--- src/rtl/elevator_car_ctrl.sv ---
// elevator_car_ctrl: motion/door controller for a single 7-floor car.
// Consumes latched hall calls and car buttons and drives floor, direction,
// door and move. The state advances only on clk edges where enable is high.
// Optional build macro ELEV_FIRE_RECALL_EN adds the fire_recall input, which
// sends the car to floor 1 and holds the door open there.
module elevator_car_ctrl #(
  parameter int DOOR_TICKS   = 4,
  parameter int TRAVEL_TICKS = 3
) (
  input  logic        clk,
  input  logic        reset,
  input  logic        enable,
  input  logic [13:0] floorButton,
  input  logic [9:1]  internalButton,
`ifdef ELEV_FIRE_RECALL_EN
  input  logic        fire_recall,
`endif
  output logic [2:0]  currentFloor,
  output logic [1:0]  currentDirection,
  output logic        doorState,
  output logic        move
);

  typedef enum logic [1:0] {S_IDLE = 2'd0, S_OPEN = 2'd1, S_MOVE = 2'd2} stateT;

  localparam logic [1:0] DIR_STOP    = 2'b00;
  localparam logic [1:0] DIR_UP      = 2'b10;
  localparam logic [1:0] DIR_DOWN    = 2'b01;
  localparam logic [7:0] DWELL_LAST  = 8'(DOOR_TICKS - 1);
  localparam logic [7:0] TRAVEL_LAST = 8'(TRAVEL_TICKS - 1);

  stateT      state;
  logic [7:0] dwell;
  logic [7:0] travel;
  logic [7:1] hallUp;
  logic [7:1] hallDown;
  logic [7:1] pending;
  logic       hereReq;
  logic       aboveReq;
  logic       belowReq;
  logic [1:0] dirSel;
  logic [2:0] nextFloor;
  logic       carAtNext;
  logic       hallAtNext;
  logic       beyondNext;
  logic       stopAtNext;
  logic [1:0] dirAtNext;
  logic       fireActive;

`ifdef ELEV_FIRE_RECALL_EN
  assign fireActive = fire_recall;
`else
  assign fireActive = 1'b0;
`endif

  function automatic logic anyAbove(input logic [7:1] r, input logic [2:0] f);
    logic a;
    a = 1'b0;
    for (int g = 1; g <= 7; g++)
      if (g > int'(f)) a = a | r[g];
    return a;
  endfunction

  function automatic logic anyBelow(input logic [7:1] r, input logic [2:0] f);
    logic b;
    b = 1'b0;
    for (int g = 1; g <= 7; g++)
      if (g < int'(f)) b = b | r[g];
    return b;
  endfunction

  // A car heading down keeps going down while it can; otherwise up is preferred.
  function automatic logic [1:0] pickDir(input logic [1:0] dir, input logic up, input logic down);
    if (dir == DIR_DOWN) return down ? DIR_DOWN : (up ? DIR_UP : DIR_STOP);
    return up ? DIR_UP : (down ? DIR_DOWN : DIR_STOP);
  endfunction

  // Decode the request vectors and pick the direction from the current floor.
  always_comb begin
    hallUp   = '0;
    hallDown = '0;
    for (int g = 1; g <= 7; g++) begin
      hallUp[g]   = floorButton[2*g-1];
      hallDown[g] = floorButton[2*g-2];
    end
    pending = internalButton[7:1] | hallUp | hallDown;
    hereReq = 1'b0;
    for (int g = 1; g <= 7; g++)
      if (int'(currentFloor) == g) hereReq = pending[g];
    aboveReq = anyAbove(pending, currentFloor);
    belowReq = anyBelow(pending, currentFloor);
    dirSel   = pickDir(currentDirection, aboveReq, belowReq);
  end

  // Look ahead to the floor the car reaches at the end of this leg.
  always_comb begin
    nextFloor  = (currentDirection == DIR_DOWN) ? currentFloor - 3'd1 : currentFloor + 3'd1;
    carAtNext  = 1'b0;
    hallAtNext = 1'b0;
    for (int g = 1; g <= 7; g++) begin
      if (int'(nextFloor) == g) begin
        carAtNext  = internalButton[g];
        hallAtNext = (currentDirection == DIR_DOWN) ? hallDown[g] : hallUp[g];
      end
    end
    beyondNext = (currentDirection == DIR_DOWN) ? anyBelow(pending, nextFloor)
                                                : anyAbove(pending, nextFloor);
    stopAtNext = carAtNext | hallAtNext | ~beyondNext |
                 (nextFloor == 3'd1) | (nextFloor == 3'd7);
    dirAtNext  = pickDir(currentDirection, anyAbove(pending, nextFloor),
                         anyBelow(pending, nextFloor));
  end

  // Car state machine with registered floor, direction, door and move outputs.
  always_ff @(posedge clk or posedge reset) begin
    if (reset) begin
      state            <= S_IDLE;
      currentFloor     <= 3'd1;
      currentDirection <= DIR_STOP;
      doorState        <= 1'b0;
      move             <= 1'b0;
      dwell            <= '0;
      travel           <= '0;
    end else if (enable) begin
      if (currentFloor == 3'd0) begin
        state            <= S_IDLE;
        currentFloor     <= 3'd1;
        currentDirection <= DIR_STOP;
        doorState        <= 1'b0;
        move             <= 1'b0;
        dwell            <= '0;
        travel           <= '0;
      end else if (fireActive) begin
        if (currentFloor == 3'd1) begin
          state            <= S_OPEN;
          doorState        <= 1'b1;
          move             <= 1'b0;
          currentDirection <= DIR_STOP;
          dwell            <= '0;
          travel           <= '0;
        end else if (state == S_MOVE && currentDirection == DIR_DOWN) begin
          if (travel == TRAVEL_LAST) begin
            currentFloor <= currentFloor - 3'd1;
            travel       <= '0;
          end else begin
            travel <= travel + 8'd1;
          end
        end else begin
          state            <= S_MOVE;
          doorState        <= 1'b0;
          move             <= 1'b1;
          currentDirection <= DIR_DOWN;
          dwell            <= '0;
          travel           <= '0;
        end
      end else begin
        case (state)
          S_IDLE: begin
            if (internalButton[8] || hereReq) begin
              state            <= S_OPEN;
              doorState        <= 1'b1;
              dwell            <= '0;
              currentDirection <= dirSel;
            end else if (dirSel != DIR_STOP) begin
              state            <= S_MOVE;
              move             <= 1'b1;
              travel           <= '0;
              currentDirection <= dirSel;
            end else begin
              currentDirection <= DIR_STOP;
            end
          end
          S_OPEN: begin
            if (internalButton[8] || hereReq) begin
              dwell <= '0;
            end else if (internalButton[9] || dwell == DWELL_LAST) begin
              state            <= S_IDLE;
              doorState        <= 1'b0;
              dwell            <= '0;
              currentDirection <= dirSel;
            end else begin
              dwell <= dwell + 8'd1;
            end
          end
          S_MOVE: begin
            if (travel == TRAVEL_LAST) begin
              currentFloor <= nextFloor;
              travel       <= '0;
              if (stopAtNext) begin
                state            <= S_OPEN;
                move             <= 1'b0;
                doorState        <= 1'b1;
                dwell            <= '0;
                currentDirection <= dirAtNext;
              end
            end else begin
              travel <= travel + 8'd1;
            end
          end
          default: begin
            state     <= S_IDLE;
            doorState <= 1'b0;
            move      <= 1'b0;
          end
        endcase
      end
    end
  end

endmodule
--- config.mk ---
export PLATFORM = asap7
export DESIGN_NAME = elevator_car_ctrl
export DESIGN_NICKNAME = d
export VERILOG_FILES = /design/src/rtl/elevator_car_ctrl.sv
export SDC_FILE = /design/constraint.sdc
export NUM_CORES = 1
export LEC_CHECK = 0
export BUFFER_PORTS_ARGS = -buffer_cell BUFx2_ASAP7_75t_R
export CORE_MARGIN = 0.5
export CORE_UTILIZATION = 25
export CORNER = BC
export CTS_CLUSTER_SIZE = 16
export DETAILED_ROUTE_END_ITERATION = 7
export PLACE_DENSITY = 0.5
export SLEW_MARGIN = 20
export SYNTH_ARGS = -nofsm -noshare
export SYNTH_HDL_FRONTEND = slang
export SYNTH_SLANG_ARGS = --single-unit
--- constraint.sdc ---
# times in ps, capacitances in fF
create_clock -name clk -period 300 [get_ports clk]
set_input_delay 60 -clock clk [delete_from_list [all_inputs] [get_ports clk]]
set_output_delay 60 -clock clk [all_outputs]
set_load 1 [all_outputs]
--- asap7_excerpts/config.mk ---
# Excerpt of asap7/config.mk
# The design's config.mk overrides what is set with ?=.
export DONT_USE_CELLS          = *x1p*_ASAP7* *xp*_ASAP7*
export DONT_USE_CELLS          += SDF* ICG*
export IO_PLACER_H             ?= M4
export IO_PLACER_V             ?= M5
export PLACE_DENSITY ?= 0.60
export MIN_ROUTING_LAYER       ?= M2
export MIN_CLK_ROUTING_LAYER   ?= M4
export MAX_ROUTING_LAYER       ?= M7
--- asap7_excerpts/tech.lef ---
# Excerpt of asap7/lef/asap7_tech_1x_201209.lef
LAYER M1
  TYPE ROUTING ;
  DIRECTION VERTICAL ;
  PITCH 0.036 ;
  WIDTH 0.018 ;
END M1
LAYER M2
  TYPE ROUTING ;
  DIRECTION HORIZONTAL ;
  WIDTH 0.018 ;
  PITCH 0.045 0.036 ;
END M2
LAYER M3
  TYPE ROUTING ;
  DIRECTION VERTICAL ;
  PITCH 0.036 ;
  WIDTH 0.018 ;
END M3
LAYER M4
  TYPE ROUTING ;
  DIRECTION HORIZONTAL ;
  PITCH 0.048 ;
  WIDTH 0.024 ;
END M4
LAYER M5
  TYPE ROUTING ;
  DIRECTION VERTICAL ;
  PITCH 0.048 ;
  WIDTH 0.024 ;
END M5
LAYER M6
  TYPE ROUTING ;
  DIRECTION HORIZONTAL ;
  PITCH 0.064 ;
  WIDTH 0.032 ;
END M6
LAYER M7
  TYPE ROUTING ;
  DIRECTION VERTICAL ;
  PITCH 0.064 ;
  WIDTH 0.032 ;
  TYPE ROUTING ;
  DIRECTION VERTICAL ;
END M7
# Excerpt of asap7/lef/asap7sc7p5t_28_R_1x_220121a.lef
SITE asap7sc7p5t
  CLASS CORE ;
  SIZE 0.054 BY 0.270 ;
END asap7sc7p5t
--- asap7_excerpts/setRC.tcl ---
# Excerpt of asap7/setRC.tcl
# Resistance in kohm and capacitance in fF, per um of wire. Final timing uses extracted values instead.
set_layer_rc -layer M2 -resistance 4.62311E-02 -capacitance 1.84542E-01
set_layer_rc -layer M3 -resistance 3.63251E-02 -capacitance 1.53955E-01
set_layer_rc -layer M4 -resistance 2.03083E-02 -capacitance 1.89434E-01
set_layer_rc -layer M5 -resistance 1.93005E-02 -capacitance 1.71593E-01
set_layer_rc -layer M6 -resistance 1.18619E-02 -capacitance 1.76146E-01
set_layer_rc -layer M7 -resistance 1.25311E-02 -capacitance 1.47030E-01
set_wire_rc -signal -resistance 3.23151E-02 -capacitance 1.73323E-01
set_wire_rc -clock -resistance 5.13971E-02 -capacitance 1.44549E-01
--- asap7_excerpts/cells.lib ---
/* Excerpt of the cell library that the flow read, with its values unchanged. It holds, for a
   selection of cell families, the type with the most instances after synthesis of the first run.
   Some cells of the worst setup path after synthesis of the first run are included. Delay tables
   are given for some arcs of that path, cut to the rows and columns near its slews and loads. Where
   several tables fit an arc's edges, the slowest sets its delay; tables that set no delay on this
   path are left out. Further tables are examples, with their first few index points only. Units and
   nominal conditions, the same in each file, are given once. Everything else is left out. */
/* asap7/lib/NLDM/asap7sc7p5t_AO_RVT_FF_nldm_211120.lib.gz */
library (asap7sc7p5t_AO_RVT_FF_nldm_211120) {
  delay_model : table_lookup;
  capacitive_load_unit (1,ff);
  leakage_power_unit : "1pW";
  time_unit : "1ps";
  voltage_unit : "1V";
  nom_temperature : 0;
  nom_voltage : 0.77;
  operating_conditions (PVT_0P77V_0C) {
    process : 1;
    temperature : 0;
    voltage : 0.77;
  }
  lu_table_template (delay_template_7x7_x1) {
    variable_1 : input_net_transition;
    variable_2 : total_output_net_capacitance;
  }
  power_lut_template (power_template_7x7_x1) {
    variable_1 : input_transition_time;
    variable_2 : total_output_net_capacitance;
  }
  cell (AO21x1_ASAP7_75t_R) {
    area : 0.08748;
    leakage_power () {
      value : 82.0151;
    }
    pin (Y) {
      direction : output;
      function : "(A1 * A2) + (B)";
      timing () {
        related_pin : "A2";
        timing_sense : positive_unate;
        timing_type : combinational;
        cell_fall (delay_template_7x7_x1) {
          index_1 ("5, 10");
          index_2 ("0.72, 1.44, 2.88");
          values ( \
            "13.5205, 15.6911, 19.4653", \
            "14.8948, 17.0571, 20.8193" \
          );
        }
      }
      internal_power () {
        related_pin : "B";
        when : "(!A1 * !A2)";
        rise_power (power_template_7x7_x1) {
          index_1 ("5, 10, 20");
          index_2 ("0.72, 1.44");
          values ( \
            "0.124563, 0.130423", \
            "0.118582, 0.123404", \
            "0.11508, 0.119451" \
          );
        }
      }
    }
    pin (A1) {
      direction : input;
      capacitance : 0.620008;
      rise_capacitance : 0.620008;
      fall_capacitance : 0.611597;
    }
    pin (A2) {
      direction : input;
      capacitance : 0.634173;
      rise_capacitance : 0.634173;
      fall_capacitance : 0.634001;
    }
    pin (B) {
      direction : input;
      capacitance : 0.634463;
      rise_capacitance : 0.626818;
      fall_capacitance : 0.634463;
    }
  }
  cell (AO221x2_ASAP7_75t_R) {
    area : 0.16038;
    pin (Y) {
      direction : output;
      function : "(A1 * A2) + (B1 * B2) + (C)";
      timing () {
        related_pin : "A2";
        timing_sense : positive_unate;
        timing_type : combinational;
        when : "(A1 * B1 * !B2 * !C)";
        cell_fall (delay_template_7x7_x1) {
          index_1 ("5, 10");
          index_2 ("1.44, 2.88, 5.76, 11.52");
          values ( \
            "25.6747, 28.6255, 33.368, 41.2791", \
            "26.7148, 29.6767, 34.418, 42.3446" \
          );
        }
      }
    }
    pin (A1) {
      direction : input;
      capacitance : 0.523944;
      rise_capacitance : 0.516695;
      fall_capacitance : 0.523944;
    }
    pin (A2) {
      direction : input;
      capacitance : 0.489429;
      rise_capacitance : 0.487333;
      fall_capacitance : 0.489429;
    }
    pin (B1) {
      direction : input;
      capacitance : 0.570629;
      rise_capacitance : 0.570541;
      fall_capacitance : 0.570629;
    }
    pin (B2) {
      direction : input;
      capacitance : 0.537131;
      rise_capacitance : 0.537131;
      fall_capacitance : 0.532441;
    }
    pin (C) {
      direction : input;
      capacitance : 0.533998;
      rise_capacitance : 0.526702;
      fall_capacitance : 0.533998;
    }
  }
}
/* asap7/lib/NLDM/asap7sc7p5t_INVBUF_RVT_FF_nldm_220122.lib.gz */
library (asap7sc7p5t_INVBUF_RVT_FF_nldm_211120) {
  lu_table_template (delay_template_7x7_x1) {
    variable_1 : input_net_transition;
    variable_2 : total_output_net_capacitance;
  }
  cell (BUFx6f_ASAP7_75t_R) {
    area : 0.1458;
    pin (Y) {
      direction : output;
      function : "A";
      timing () {
        related_pin : "A";
        timing_sense : positive_unate;
        timing_type : combinational;
        cell_fall (delay_template_7x7_x1) {
          index_1 ("5, 10, 20");
          index_2 ("5.76, 11.52");
          values ( \
            "13.293, 16.0337", \
            "14.9841, 17.745", \
            "18.0847, 20.795" \
          );
        }
      }
    }
    pin (A) {
      direction : input;
      capacitance : 1.33316;
      rise_capacitance : 1.33316;
      fall_capacitance : 1.32962;
    }
  }
  cell (INVx1_ASAP7_75t_R) {
    area : 0.04374;
    leakage_power () {
      value : 32.6162;
    }
    pin (Y) {
      direction : output;
      function : "!A";
    }
    pin (A) {
      direction : input;
      capacitance : 0.683716;
      rise_capacitance : 0.683678;
      fall_capacitance : 0.683716;
    }
  }
}
/* asap7/lib/NLDM/asap7sc7p5t_OA_RVT_FF_nldm_211120.lib.gz */
library (asap7sc7p5t_OA_RVT_FF_nldm_211120) {
  lu_table_template (delay_template_7x7_x1) {
    variable_1 : input_net_transition;
    variable_2 : total_output_net_capacitance;
  }
  cell (OA22x2_ASAP7_75t_R) {
    area : 0.1458;
    pin (Y) {
      direction : output;
      function : "(A1 * B1) + (A1 * B2) + (A2 * B1) + (A2 * B2)";
      timing () {
        related_pin : "B1";
        timing_sense : positive_unate;
        timing_type : combinational;
        when : "(A1 * A2 * !B2)";
        cell_fall (delay_template_7x7_x1) {
          index_1 ("5, 10, 20");
          index_2 ("1.44, 2.88, 5.76");
          values ( \
            "18.8804, 21.3939, 25.5482", \
            "20.0223, 22.5386, 26.6969", \
            "22.3769, 24.8718, 28.9716" \
          );
        }
      }
    }
    pin (A1) {
      direction : input;
      capacitance : 0.610814;
      rise_capacitance : 0.603169;
      fall_capacitance : 0.610814;
    }
    pin (A2) {
      direction : input;
      capacitance : 0.649591;
      rise_capacitance : 0.649288;
      fall_capacitance : 0.649591;
    }
    pin (B1) {
      direction : input;
      capacitance : 0.563203;
      rise_capacitance : 0.563203;
      fall_capacitance : 0.562858;
    }
    pin (B2) {
      direction : input;
      capacitance : 0.618206;
      rise_capacitance : 0.618206;
      fall_capacitance : 0.611621;
    }
  }
  cell (OAI21x1_ASAP7_75t_R) {
    area : 0.11664;
    pin (Y) {
      direction : output;
      function : "(!A1 * !A2) + (!B)";
      timing () {
        related_pin : "B";
        timing_sense : negative_unate;
        timing_type : combinational;
        when : "(!A1 * A2)";
        cell_rise (delay_template_7x7_x1) {
          index_1 ("10, 20");
          index_2 ("0.72, 1.44");
          values ( \
            "5.77036, 7.0775", \
            "7.50921, 9.28714" \
          );
        }
      }
    }
    pin (A1) {
      direction : input;
      capacitance : 1.23921;
      rise_capacitance : 1.23921;
      fall_capacitance : 1.22492;
    }
    pin (A2) {
      direction : input;
      capacitance : 1.07892;
      rise_capacitance : 1.07761;
      fall_capacitance : 1.07892;
    }
    pin (B) {
      direction : input;
      capacitance : 1.37889;
      rise_capacitance : 1.37827;
      fall_capacitance : 1.37889;
    }
  }
}
/* asap7/lib/NLDM/asap7sc7p5t_SIMPLE_RVT_FF_nldm_211120.lib.gz */
library (asap7sc7p5t_SIMPLE_RVT_FF_nldm_250407) {
  lu_table_template (delay_template_7x7) {
    variable_1 : input_net_transition;
    variable_2 : total_output_net_capacitance;
  }
  power_lut_template (power_template_7x7) {
    variable_1 : input_transition_time;
    variable_2 : total_output_net_capacitance;
  }
  cell (OR2x6_ASAP7_75t_R) {
    area : 0.17496;
    pin (Y) {
      direction : output;
      function : "(A) + (B)";
      timing () {
        related_pin : "B";
        timing_sense : positive_unate;
        timing_type : combinational;
        cell_fall (delay_template_7x7) {
          index_1 ("5, 10");
          index_2 ("2.88, 5.76");
          values ( \
            "18.3755, 20.3946", \
            "19.5842, 21.6025" \
          );
        }
      }
    }
    pin (A) {
      direction : input;
      capacitance : 1.11296;
      rise_capacitance : 1.11296;
      fall_capacitance : 1.11205;
    }
    pin (B) {
      direction : input;
      capacitance : 1.10821;
      rise_capacitance : 1.08337;
      fall_capacitance : 1.10821;
    }
  }
  cell (OR3x1_ASAP7_75t_R) {
    area : 0.08748;
    cell_leakage_power : 72.8067;
    leakage_power () {
      value : 72.8067;
    }
    pin (Y) {
      direction : output;
      function : "(A) + (B) + (C)";
      internal_power () {
        related_pin : "C";
        rise_power (power_template_7x7) {
          index_1 ("5, 10");
          index_2 ("0.72, 1.44, 2.88");
          values ( \
            "0.327337, 0.338049, 0.346841", \
            "0.319188, 0.327706, 0.337795" \
          );
        }
      }
    }
    pin (A) {
      direction : input;
      capacitance : 0.653695;
      rise_capacitance : 0.653695;
      fall_capacitance : 0.652467;
    }
    pin (B) {
      direction : input;
      capacitance : 0.613187;
      rise_capacitance : 0.60146;
      fall_capacitance : 0.613187;
    }
    pin (C) {
      direction : input;
      capacitance : 0.646268;
      rise_capacitance : 0.633163;
      fall_capacitance : 0.646268;
    }
  }
}
# The excerpt's cells in the synthesized netlist of the first run
# synth_cell_usage
lib_cell	count	area_um2
AO21x1	32	2.799
INVx1	28	1.225
OR3x1	27	2.362
OAI21x1	14	1.633
OA22x2	4	0.583
OR2x6	1	0.175
AO221x2	1	0.160
BUFx6f	1	0.146
other types (34)	199	27.950
total	307	37.033

# Worst setup path after synthesis of the first run, arc by arc
# No wires, ideal clock.
# synth_launch
path_type	input port to flip-flop
input_arrival_ps	60.0
# synth_arcs
lib_cell	pins	edge_in_out	in_slew_ps	fanout	load_cap_fF	cell_delay_ps	out_arrival_ps
OR3x2	C->Y	fall->fall	0.0	6	4.86	29.7	89.7
OA22x2	B1->Y	fall->fall	18.8	1	0.60	20.7	110.4
OA222x2	C1->Y	fall->fall	7.2	1	0.49	21.7	132.1
AO221x2	A2->Y	fall->fall	7.5	6	3.73	30.5	162.6
AO21x2	B->Y	fall->fall	16.2	3	1.78	21.3	183.9
AO21x1	A2->Y	fall->fall	9.1	1	1.33	16.5	200.4
BUFx6f	A->Y	fall->fall	10.3	9	7.67	16.0	216.3
OR2x6	B->Y	fall->fall	9.9	4	3.55	20.0	236.4
OR4x1	D->Y	fall->fall	8.7	1	1.38	28.7	265.1
OAI21x1	B->Y	fall->rise	13.8	1	0.62	6.2	271.3
# synth_path_end
t_arrival_ps	271.3
required_ps	284.6
path_slack_ps	13.3

==> results.yml, run 1 <==
outcome:
  outcome: "finished clean"
detailed_routing:
  wl_m2_um: 384
  wl_m3_um: 405
  drt-vias-per-instance: 6.60
  drt_iter0_drc: 85
  drc: 0
  drtPass1Iterations: 4
  routedWlPerCell_um: 1.80
  wl_um: 828
  vias: 3029
  m4WireLength_um: 35
  ant_nets: 0
cts:
  clkSinkCount: 25
  cts_buffers: 3
  hold_buffers: 0
  clkSlewWorstSetupHoldPaths_ps: 20
  tritoncts: "done"
  cts_resized: 0
  htreeDepth: 1
  clk_latency_ps: 40
  cts_root_buf: "BUFx4"
  post-cts-setup-buffers: 0
  cts_buffer_depth: 2
timing:
  relSlewSlack_pct: 81.8
  fin_skew_ps: 2.38
  fmax_mhz: 3490
  setup_viol_count_final: 0
  worstMarginPinSlew_ps: 58.1
  holdWs_ps: 29.1
  fin_crit_sh_pct: 95.6
  finalHoldViolCount: 0
  finalMaxSlewViolations: 0
  tns_ps: 0
  rsz0062_at_grt: "no"
  fin_crit_ps: 287
layout:
  final_common_cell: "BUFx2"
  syn_to_final_growth_pct: 18.3
  final_cell_mix: "BUFx2, AO21x1, INVx1, OR3x1"
  fill_cells: 724
  design_area_um2: 43.8
  layout-drive-gt1-share_pct: 36.1
  fin_nets: 398
  diodes: 0
  utilization_pct: 30.5
critical_path:
  rr_worst_depth: 10
  start_kind: "flip-flop"
  worst-path-max-fanout: 13
  critPathMaxStageDelay_ps: 56
  setup.worst_path.class: "reg -> reg"
  crit_required_ps: 329
  end_kind: "flip-flop"
  cpMostUsedCell: "OA211x2"
  cp_slowest_cell: "DFFASRHQNx1"
  path_cells: "INVx1, OA211x2, OA211x2, AOI211x1, NOR2x1, OR4x1, AO211x2, BUFx3, AO21x1, NAND2x1"
  cp_data_arrival_time_ps: 316
logic_synthesis:
  synth.top_cell.area_share_pct: 25.6
  ys_seq_area_share_pct: 25.6
  yosysWarnings: 1
  syn_avg_cell_area_um2: 0.121
  synthTopCellsByArea: "DFFASRHQNx1, AO21x1, OR3x1"
  ys_ff_latch: 25
  syn_area_um2: 37.0
  synth_area_leader_cell: "DFFASRHQNx1"
  syn_inst: 307
  ys.flop_type: "DFFASRHQNx1"
  async_flop_share_pct: 100
  yosys.cell_types.count: 42
floorplan:
  initial_core_util_pct: 25.8
  die_w_um: 13.2
  die_h_um: 13.2
  row_count: 44
  ioPinCount: 33
  dieArea_um2: 173
  core_area_um2: 144
power_and_ir_drop:
  p_clk_share_pct: 6.0
  power_frac_comb_pct: 75.7
  intPower_w: 0.000604
  ir_drop_mv: 4.12
  leakagePower_nw: 24.7
  cellPowerDensity_nw_per_um2: 25500
  switching_share_pct: 45.9
  power_frac_seq_pct: 18.3
  total_power_w: 0.00112
  p_switching_w: 0.000513
placed_design:
  gp_congestion: 0.523
  hpwl_um: 661
  placedInstanceArea_um2: 43.4
  port_buffers: 32
grt:
  grt_pass1_vias: 2912
  grt_pass1_wl_um: 1370
  overflow: 0
  grt_max_degree: 23
  grt_usage_pct: 5.85
worst_hold_path:
  hold_class: "in -> async"
job:
  maxCapViolCount: 0
registers in the layout (all words and copies together), names as in the netlist:
signal,cells
currentDirection,2
currentFloor,3
travel,8
doorState,1
dwell,8
state,2
move,1
metrics by stage:
stage                     setup slack, ps  std cells
after floorplan                      13.3        331
after global placement               16.2        455
after detailed placement             14.7        455
after CTS                            13.8        459
after global routing                 4.10        459
final                                13.1        459
routing by layer:
layer  GRT usage [%]  vias up  part of all wire (%)
M6                 0        0                     0
M2              15.0     1717                    46
M3              11.9       93                    49
M5             0.666        0                  0.36
M7                 0        -                     0
M1                 -     1211                     -
M4             0.569        8                   4.2
power groups by stage:
stage	Sequential [W]	Clock, W	Combinational [W]
after floorplan	0.000198	0	0.000734
after global placement	0.000209	0	0.000844
after detailed placement	0.000208	0	0.000846
after CTS	0.000205	0.0000676	0.000848
after global routing	0.000209	0.0000708	0.000884
final	0.000205	0.0000667	0.000845
critical path: cells and delay by family (launching register included):
family          cells  cell delay, ps
compound gates      5             116
flops               1              56
simple gates        3              48
buf+inv             2              51
path summary, 6_finish.rpt:
| kind | start | slack, ps | to |
|---|---|---|---|
| min | reset | 29 | travel[7] |
| max reg2reg | currentDirection[1] | 13 | dwell[5] |
| max in group asynchronous | reset | 222 | dwell[4] |
| max | currentDirection[1] | 13 | dwell[5] |
| min in group clk | travel[7] | 42 | travel[7] |
| min reg2reg | travel[7] | 42 | travel[7] |
kinds of logic (layout without fill, tap and decap cells):
| logic type | after synthesis | count (layout) | synth area share [%] |
|---|---|---|---|
| flip-flops | 25 | 25 | 25.6 |
| XOR/XNOR | 4 | 4 | 1.73 |
| buffers and inverters | 45 | 85 | 7.32 |
| AND/OR/NAND/NOR | 120 | 120 | 29.6 |
| AO/OA/AOI/OAI | 112 | 112 | 35.6 |
| other | 1 | 25 | 0.118 |
synthesized netlist by cell type (10+ instances only):
cell type,n
DFFASRHQNx1,25
AOI21x1,10
AO21x1,32
OR3x1,27
NAND2x1,15
OAI21x1,14
OA211x2,13
AND2x2,17
INVx1,28
AND3x1,14
OA21x2,15
NOR2x1,17
OR2x2,10
final cells by class:
cell class                      count  area (µm²)  area share [%]
Sequential cell                    25        9.48            21.6
Tie cell                           25        1.09            2.50
Timing Repair Buffer               51        4.17            9.51
Multi-Input combinational cell    236        24.8            56.6
Tap cell                           88        2.57            5.85
Inverter                           30        1.34            3.06
Clock buffer                        4       0.379           0.865
Note: power is estimated with default switching activity, not from simulation.
==> inputs of run 2 (changes only) <==
- RECOVER_POWER: unset -> 25
==> results.yml, run 2 (synthesized netlist as in run 1, its figures left out) <==
cts:
  cts_resized: 0
  cts_buffer_depth: 2
  clkSlewWorstSetupHoldPaths_ps: 20
  clk_latency_ps: 40
  cts_buffers: 3
  cts_root_buf: "BUFx4"
  clkSinkCount: 25
  hold_buffers: 0
  post-cts-setup-buffers: 0
  htreeDepth: 1
  tritoncts: "done"
grt:
  grt_pass1_vias: 2912
  grt_pass1_wl_um: 1370
  grt_usage_pct: 5.85
  grt_max_degree: 23
  overflow: 0
layout:
  multi_input_area_um2: 24.8
  diodes: 0
  design_area_um2: 43.8
  fill_cells: 725
  final_cell_mix: "BUFx2, AO21x1, INVx1, OR3x1"
  seq_area_um2: 9.48
  layout-drive-gt1-share_pct: 36.1
  final_common_cell: "BUFx2"
  fin_cells: 459
  reg_top3: "dwell (8), travel (8), currentFloor (3)"
  fin_nets: 398
  syn_to_final_growth_pct: 18.3
floorplan:
  dieArea_um2: 173
  die_w_um: 13.2
  initial_core_util_pct: 25.8
  die_h_um: 13.2
  row_count: 44
  core_area_um2: 144
  ioPinCount: 33
power_and_ir_drop:
  cellPowerDensity_nw_per_um2: 25500
  leakagePower_nw: 24.7
  ir_drop_mv: 4.12
timing:
  tns_ps: 0
  holdWs_ps: 28.9
  setup_viol_count_final: 0
  fin_crit_ps: 287
  fin_crit_sh_pct: 95.6
  worstMarginPinSlew_ps: 57.4
  fin_skew_ps: 2.38
  finalHoldViolCount: 0
  finalMaxSlewViolations: 0
  fmax_mhz: 3490
  rsz0062_at_grt: "no"
  relSlewSlack_pct: 82.1
detailed_routing:
  drc: 0
  drt_iter0_drc: 85
  wl_m2_um: 384
  routedWlPerCell_um: 1.81
  wl_um: 829
  drtPass1Iterations: 4
  m4WireLength_um: 35
  wl_m3_um: 405
  vias: 3029
  ant_nets: 0
  drt-vias-per-instance: 6.60
critical_path:
  end_kind: "flip-flop"
  r2r_setup_slack_ps: 13
  setup.worst_path.class: "reg -> reg"
  rr_worst_depth: 10
  worstReg2RegEnd: "dwell[5]"
  cpMostUsedCell: "OA211x2"
  cp_slowest_cell: "DFFASRHQNx1"
  crit_required_ps: 329
  critPathMaxStageDelay_ps: 56
  r2r-start: "currentDirection[1]"
  cp_data_arrival_time_ps: 316
  path_cells: "INVx1, OA211x2, OA211x2, AOI211x1, NOR2x1, OR4x1, AO211x2, BUFx3, AO21x1, NAND2x1"
  start_kind: "flip-flop"
  worst-path-max-fanout: 13
placed_design:
  hpwl_um: 661
  gp_congestion: 0.523
  placed_cells: 455
  placedInstanceArea_um2: 43.4
  port_buffers: 32
worst_hold_path:
  hold_class: "in -> async"
job:
  maxCapViolCount: 0
outcome:
  outcome: "finished clean"
## run 2: cell type report
| cell class | count | area share, % |
|---|---|---|
| flip-flops and latches | 25 | 21.6 |
| repair buffers | 51 | 9.48 |
| clock buffers | 4 | 0.865 |
| tie cells | 25 | 2.50 |
| inverters | 30 | 3.06 |
| well taps | 88 | 5.86 |
| multi-input cells | 236 | 56.6 |
## run 2: power by group
group / internal, W / switching, W / total, W
Combinational: 0.000420 / 0.000425 / 0.000845
Sequential: 0.000155 / 0.0000497 / 0.000205
Clock: 0.0000285 / 0.0000382 / 0.0000667
## run 2: routing by layer
layer / part of all wire [%] / up-vias / global-route usage (%)
M7: 0 / - / 0
M6: 0 / 0 / 0
M5: 0.36 / 0 / 0.666
M4: 4.2 / 8 / 0.569
M3: 49 / 93 / 11.9
M2: 46 / 1717 / 15.0
M1: - / 1211 / -
## run 2: worst max path at each step
stage | end | cells after the start | slack (ps) | from
after floorplan | travel[2] | 10 | 13 | floorButton[9]
after global placement | dwell[5] | 10 | 16 | currentDirection[1]
after detailed placement | travel[2] | 10 | 15 | floorButton[9]
after CTS | dwell[4] | 10 | 14 | currentDirection[1]
after global routing | dwell[3] | 10 | 4 | currentDirection[1]
final | dwell[5] | 10 | 13 | currentDirection[1]
## run 2: worst max-delay path, delay by kind of cell, from the launching register on
kind            cells  cell delay (ps)
compound gates      5              116
simple gates        3               48
flops               1               56
buf+inv             2               51
## run 2: metrics by stage
step	total power (W)	setup WS (ps)	util (%)
floorplan	0.000932	13.3	-
detailed placement	0.00105	14.7	30.2
global route	0.00116	4.10	30.5
finish	0.00112	13.1	30.5
global placement	0.00105	16.2	30.2
CTS	0.00112	13.8	30.5
==> inputs of run 3 (changes only) <==
- ABC_AREA: unset -> 1
- CORE_MARGIN: 0.5 -> 2
- HOLD_SLACK_MARGIN: unset -> 12.0
==> results.yml, run 3 <==
worst_hold_path:
  hold_class: "in -> async"
timing:
  fin_crit_ps: 298
  finalHoldViolCount: 0
  fmax_mhz: 3350
  setup_ws_ps: 1.62
  worstMarginPinSlew_ps: 79.0
  finalMaxSlewViolations: 0
  setup_viol_count_final: 0
  relSlewSlack_pct: 75.3
  fin_skew_ps: 3.03
  fin_crit_sh_pct: 99.5
  rsz0062_at_grt: "yes"
layout:
  seq_area_um2: 9.48
  fin_nets: 479
  multi_input_area_um2: 27.7
  final_common_cell: "INVx1"
  utilization_pct: 32.4
  fill_cells: 783
  final_cell_mix: "INVx1, NAND2x1, BUFx3, OAI21x1, BUFx2"
  diodes: 0
  layout-drive-gt1-share_pct: 28.8
  fin_cells: 544
  reg_top3: "dwell (8), travel (8), currentFloor (3)"
  syn_to_final_growth_pct: 25.4
critical_path:
  cp_data_arrival_time_ps: 330
  r2r_setup_slack_ps: 2
  critPathTopFamily: "compound AO/OA/AOI/OAI gates"
  path_cells: "BUFx6f, XOR2x2, XOR2x2, NOR2x1, NAND2x1, AO21x1, AOI21x1, AOI21x1, INVx2, OAI21x1, AOI21x1, BUFx3, NAND2x1, OAI21x1, NAND2x1"
  start_kind: "flip-flop"
  critPathMaxStageDelay_ps: 48
  worst-path-max-fanout: 4
  r2r-start: "currentFloor[0]"
  cp_slowest_cell: "DFFASRHQNx1"
  end_kind: "flip-flop"
  rr_worst_depth: 15
  crit_required_ps: 332
  path_buf_inv: 3
  worstReg2RegEnd: "move"
  setup.worst_path.class: "reg -> reg"
detailed_routing:
  m4WireLength_um: 61
  routedWlPerCell_um: 1.76
  wl_m3_um: 455
  drc: 0
  vias: 3307
  wl_m2_um: 415
  drtPass1Iterations: 3
  drt-vias-per-instance: 6.08
  ant_nets: 0
  wl_um: 956
  drt_iter0_drc: 44
placed_design:
  hpwl_um: 762
  placed_cells: 521
  gp_congestion: 0.554
  port_buffers: 32
  dp_slack_ps: 1.68
cts:
  hold_buffers: 0
  clkSlewWorstSetupHoldPaths_ps: 23
  cts_root_buf: "BUFx4"
  clkSinkCount: 25
  clk_latency_ps: 42
  cts_buffers: 3
  htreeDepth: 1
  tritoncts: "done"
  cts_buffer_depth: 2
outcome:
  outcome: "finished clean"
logic_synthesis:
  synthTopCellsByArea: "DFFASRHQNx1, NAND2x1, OAI21x1"
  syn_inst: 353
  syn_area_um2: 40.7
  syn_avg_cell_area_um2: 0.115
  synthTopCellsByCount: "INVx1, NAND2x1, OAI21x1"
  yosys.cell_types.count: 33
  synth_area_leader_cell: "DFFASRHQNx1"
  synth.top_cell.area_share_pct: 23.3
  yosysWarnings: 1
  ys.flop_type: "DFFASRHQNx1"
  synth_most_common_cell: "INVx1"
  ys_ff_latch: 25
  ys_seq_area_share_pct: 23.3
  async_flop_share_pct: 100
grt:
  grt_pass1_vias: 2898
  grt_max_degree: 16
  overflow: 0
  grt_usage_pct: 3.97
  grt_pass1_wl_um: 1460
floorplan:
  dieArea_um2: 281
  core_area_um2: 158
  row_count: 46
  die_w_um: 16.8
  initial_core_util_pct: 25.8
  die_h_um: 16.8
  ioPinCount: 33
power_and_ir_drop:
  cellPowerDensity_nw_per_um2: 21900
  ir_drop_mv: 4.47
  leakagePower_nw: 30.1
job:
  maxCapViolCount: 0
-- run 3: per-layer routing --
metal	track usage [%]	up-vias	share of wire, %
M7	0	-	0
M3	7.50	117	48
M2	9.83	1849	43
M4	0.791	17	6.4
M6	0	0	0
M5	1.12	0	2.5
M1	-	1324	-
-- run 3: how the worst max path moves through the flow --
stage,from,to,slack [ps],cells past startpoint
floorplan,currentFloor[1],dwell[4],10,15
global placement,currentFloor[0],dwell[7],0.9,14
detailed placement,currentFloor[0],dwell[1],2,14
CTS,currentFloor[0],dwell[2],2,15
global route,currentFloor[0],move,-8,15
finish,currentFloor[0],move,2,15
-- run 3: worst register-to-register path, stage delays in order, from the launching register on --
cell,delay (ps)
DFFASRHQNx1,48
BUFx6f,18
XOR2x2,30
XOR2x2,35
NOR2x1,13
NAND2x1,12
AO21x1,17
AOI21x1,11
AOI21x1,19
INVx2,9
OAI21x1,8
AOI21x1,19
BUFx3,22
NAND2x1,10
OAI21x1,9
NAND2x1,9
-- run 3: report_power, final --
group | switching (W) | internal (W)
clock network | 0.0000439 | 0.0000264
registers | 0.0000253 | 0.000121
logic | 0.000537 | 0.000363
-- run 3: final cells by class --
| type | instances | share of cell area, % |
|---|---|---|
| repair buffers | 79 | 13.3 |
| clock inverters | 1 | 0.171 |
| inverters | 63 | 5.63 |
| well taps | 92 | 5.26 |
| clock buffers | 3 | 0.600 |
| flip-flops and latches | 25 | 18.6 |
| multi-input cells | 256 | 54.4 |
| tie cells | 25 | 2.14 |
-- run 3: metrics by stage --
| stage | hold slack, ps | setup TNS, ps | cell area, µm² | total power, W |
|---|---|---|---|---|
| finish | 30.2 | 0 | 51.0 | 0.00112 |
| global route | 30.6 | -47.8 | 51.0 | 0.00117 |
| CTS | 31.5 | 0 | 49.0 | 0.00105 |
| detailed placement | 39.5 | 0 | 48.4 | 0.000966 |
| global placement | 38.8 | 0 | 48.4 | 0.000966 |
| floorplan | 37.0 | 0 | 41.7 | 0.000816 |
-- run 3: kinds of logic (layout without fill, tap and decap cells) --
kind of cell / Yosys count / count (layout) / synth area share (%)
flops: 25 / 25 / 23.3
other cells: 1 / 25 / 0.108
simple gates: 151 / 152 / 36.9
xor+xnor: 12 / 12 / 4.77
buf+inv: 72 / 146 / 9.61
compound gates: 92 / 92 / 25.3
-- run 3: repair_timing --
| item | CTS | global route |
|---|---|---|
| resized for setup | 0 | 9 |
| setup buffers | 2 | 15 |
| cloned | 0 | 2 |
| pin swaps | 1 | 29 |
| setup endpoints to repair | 10 | 14 |
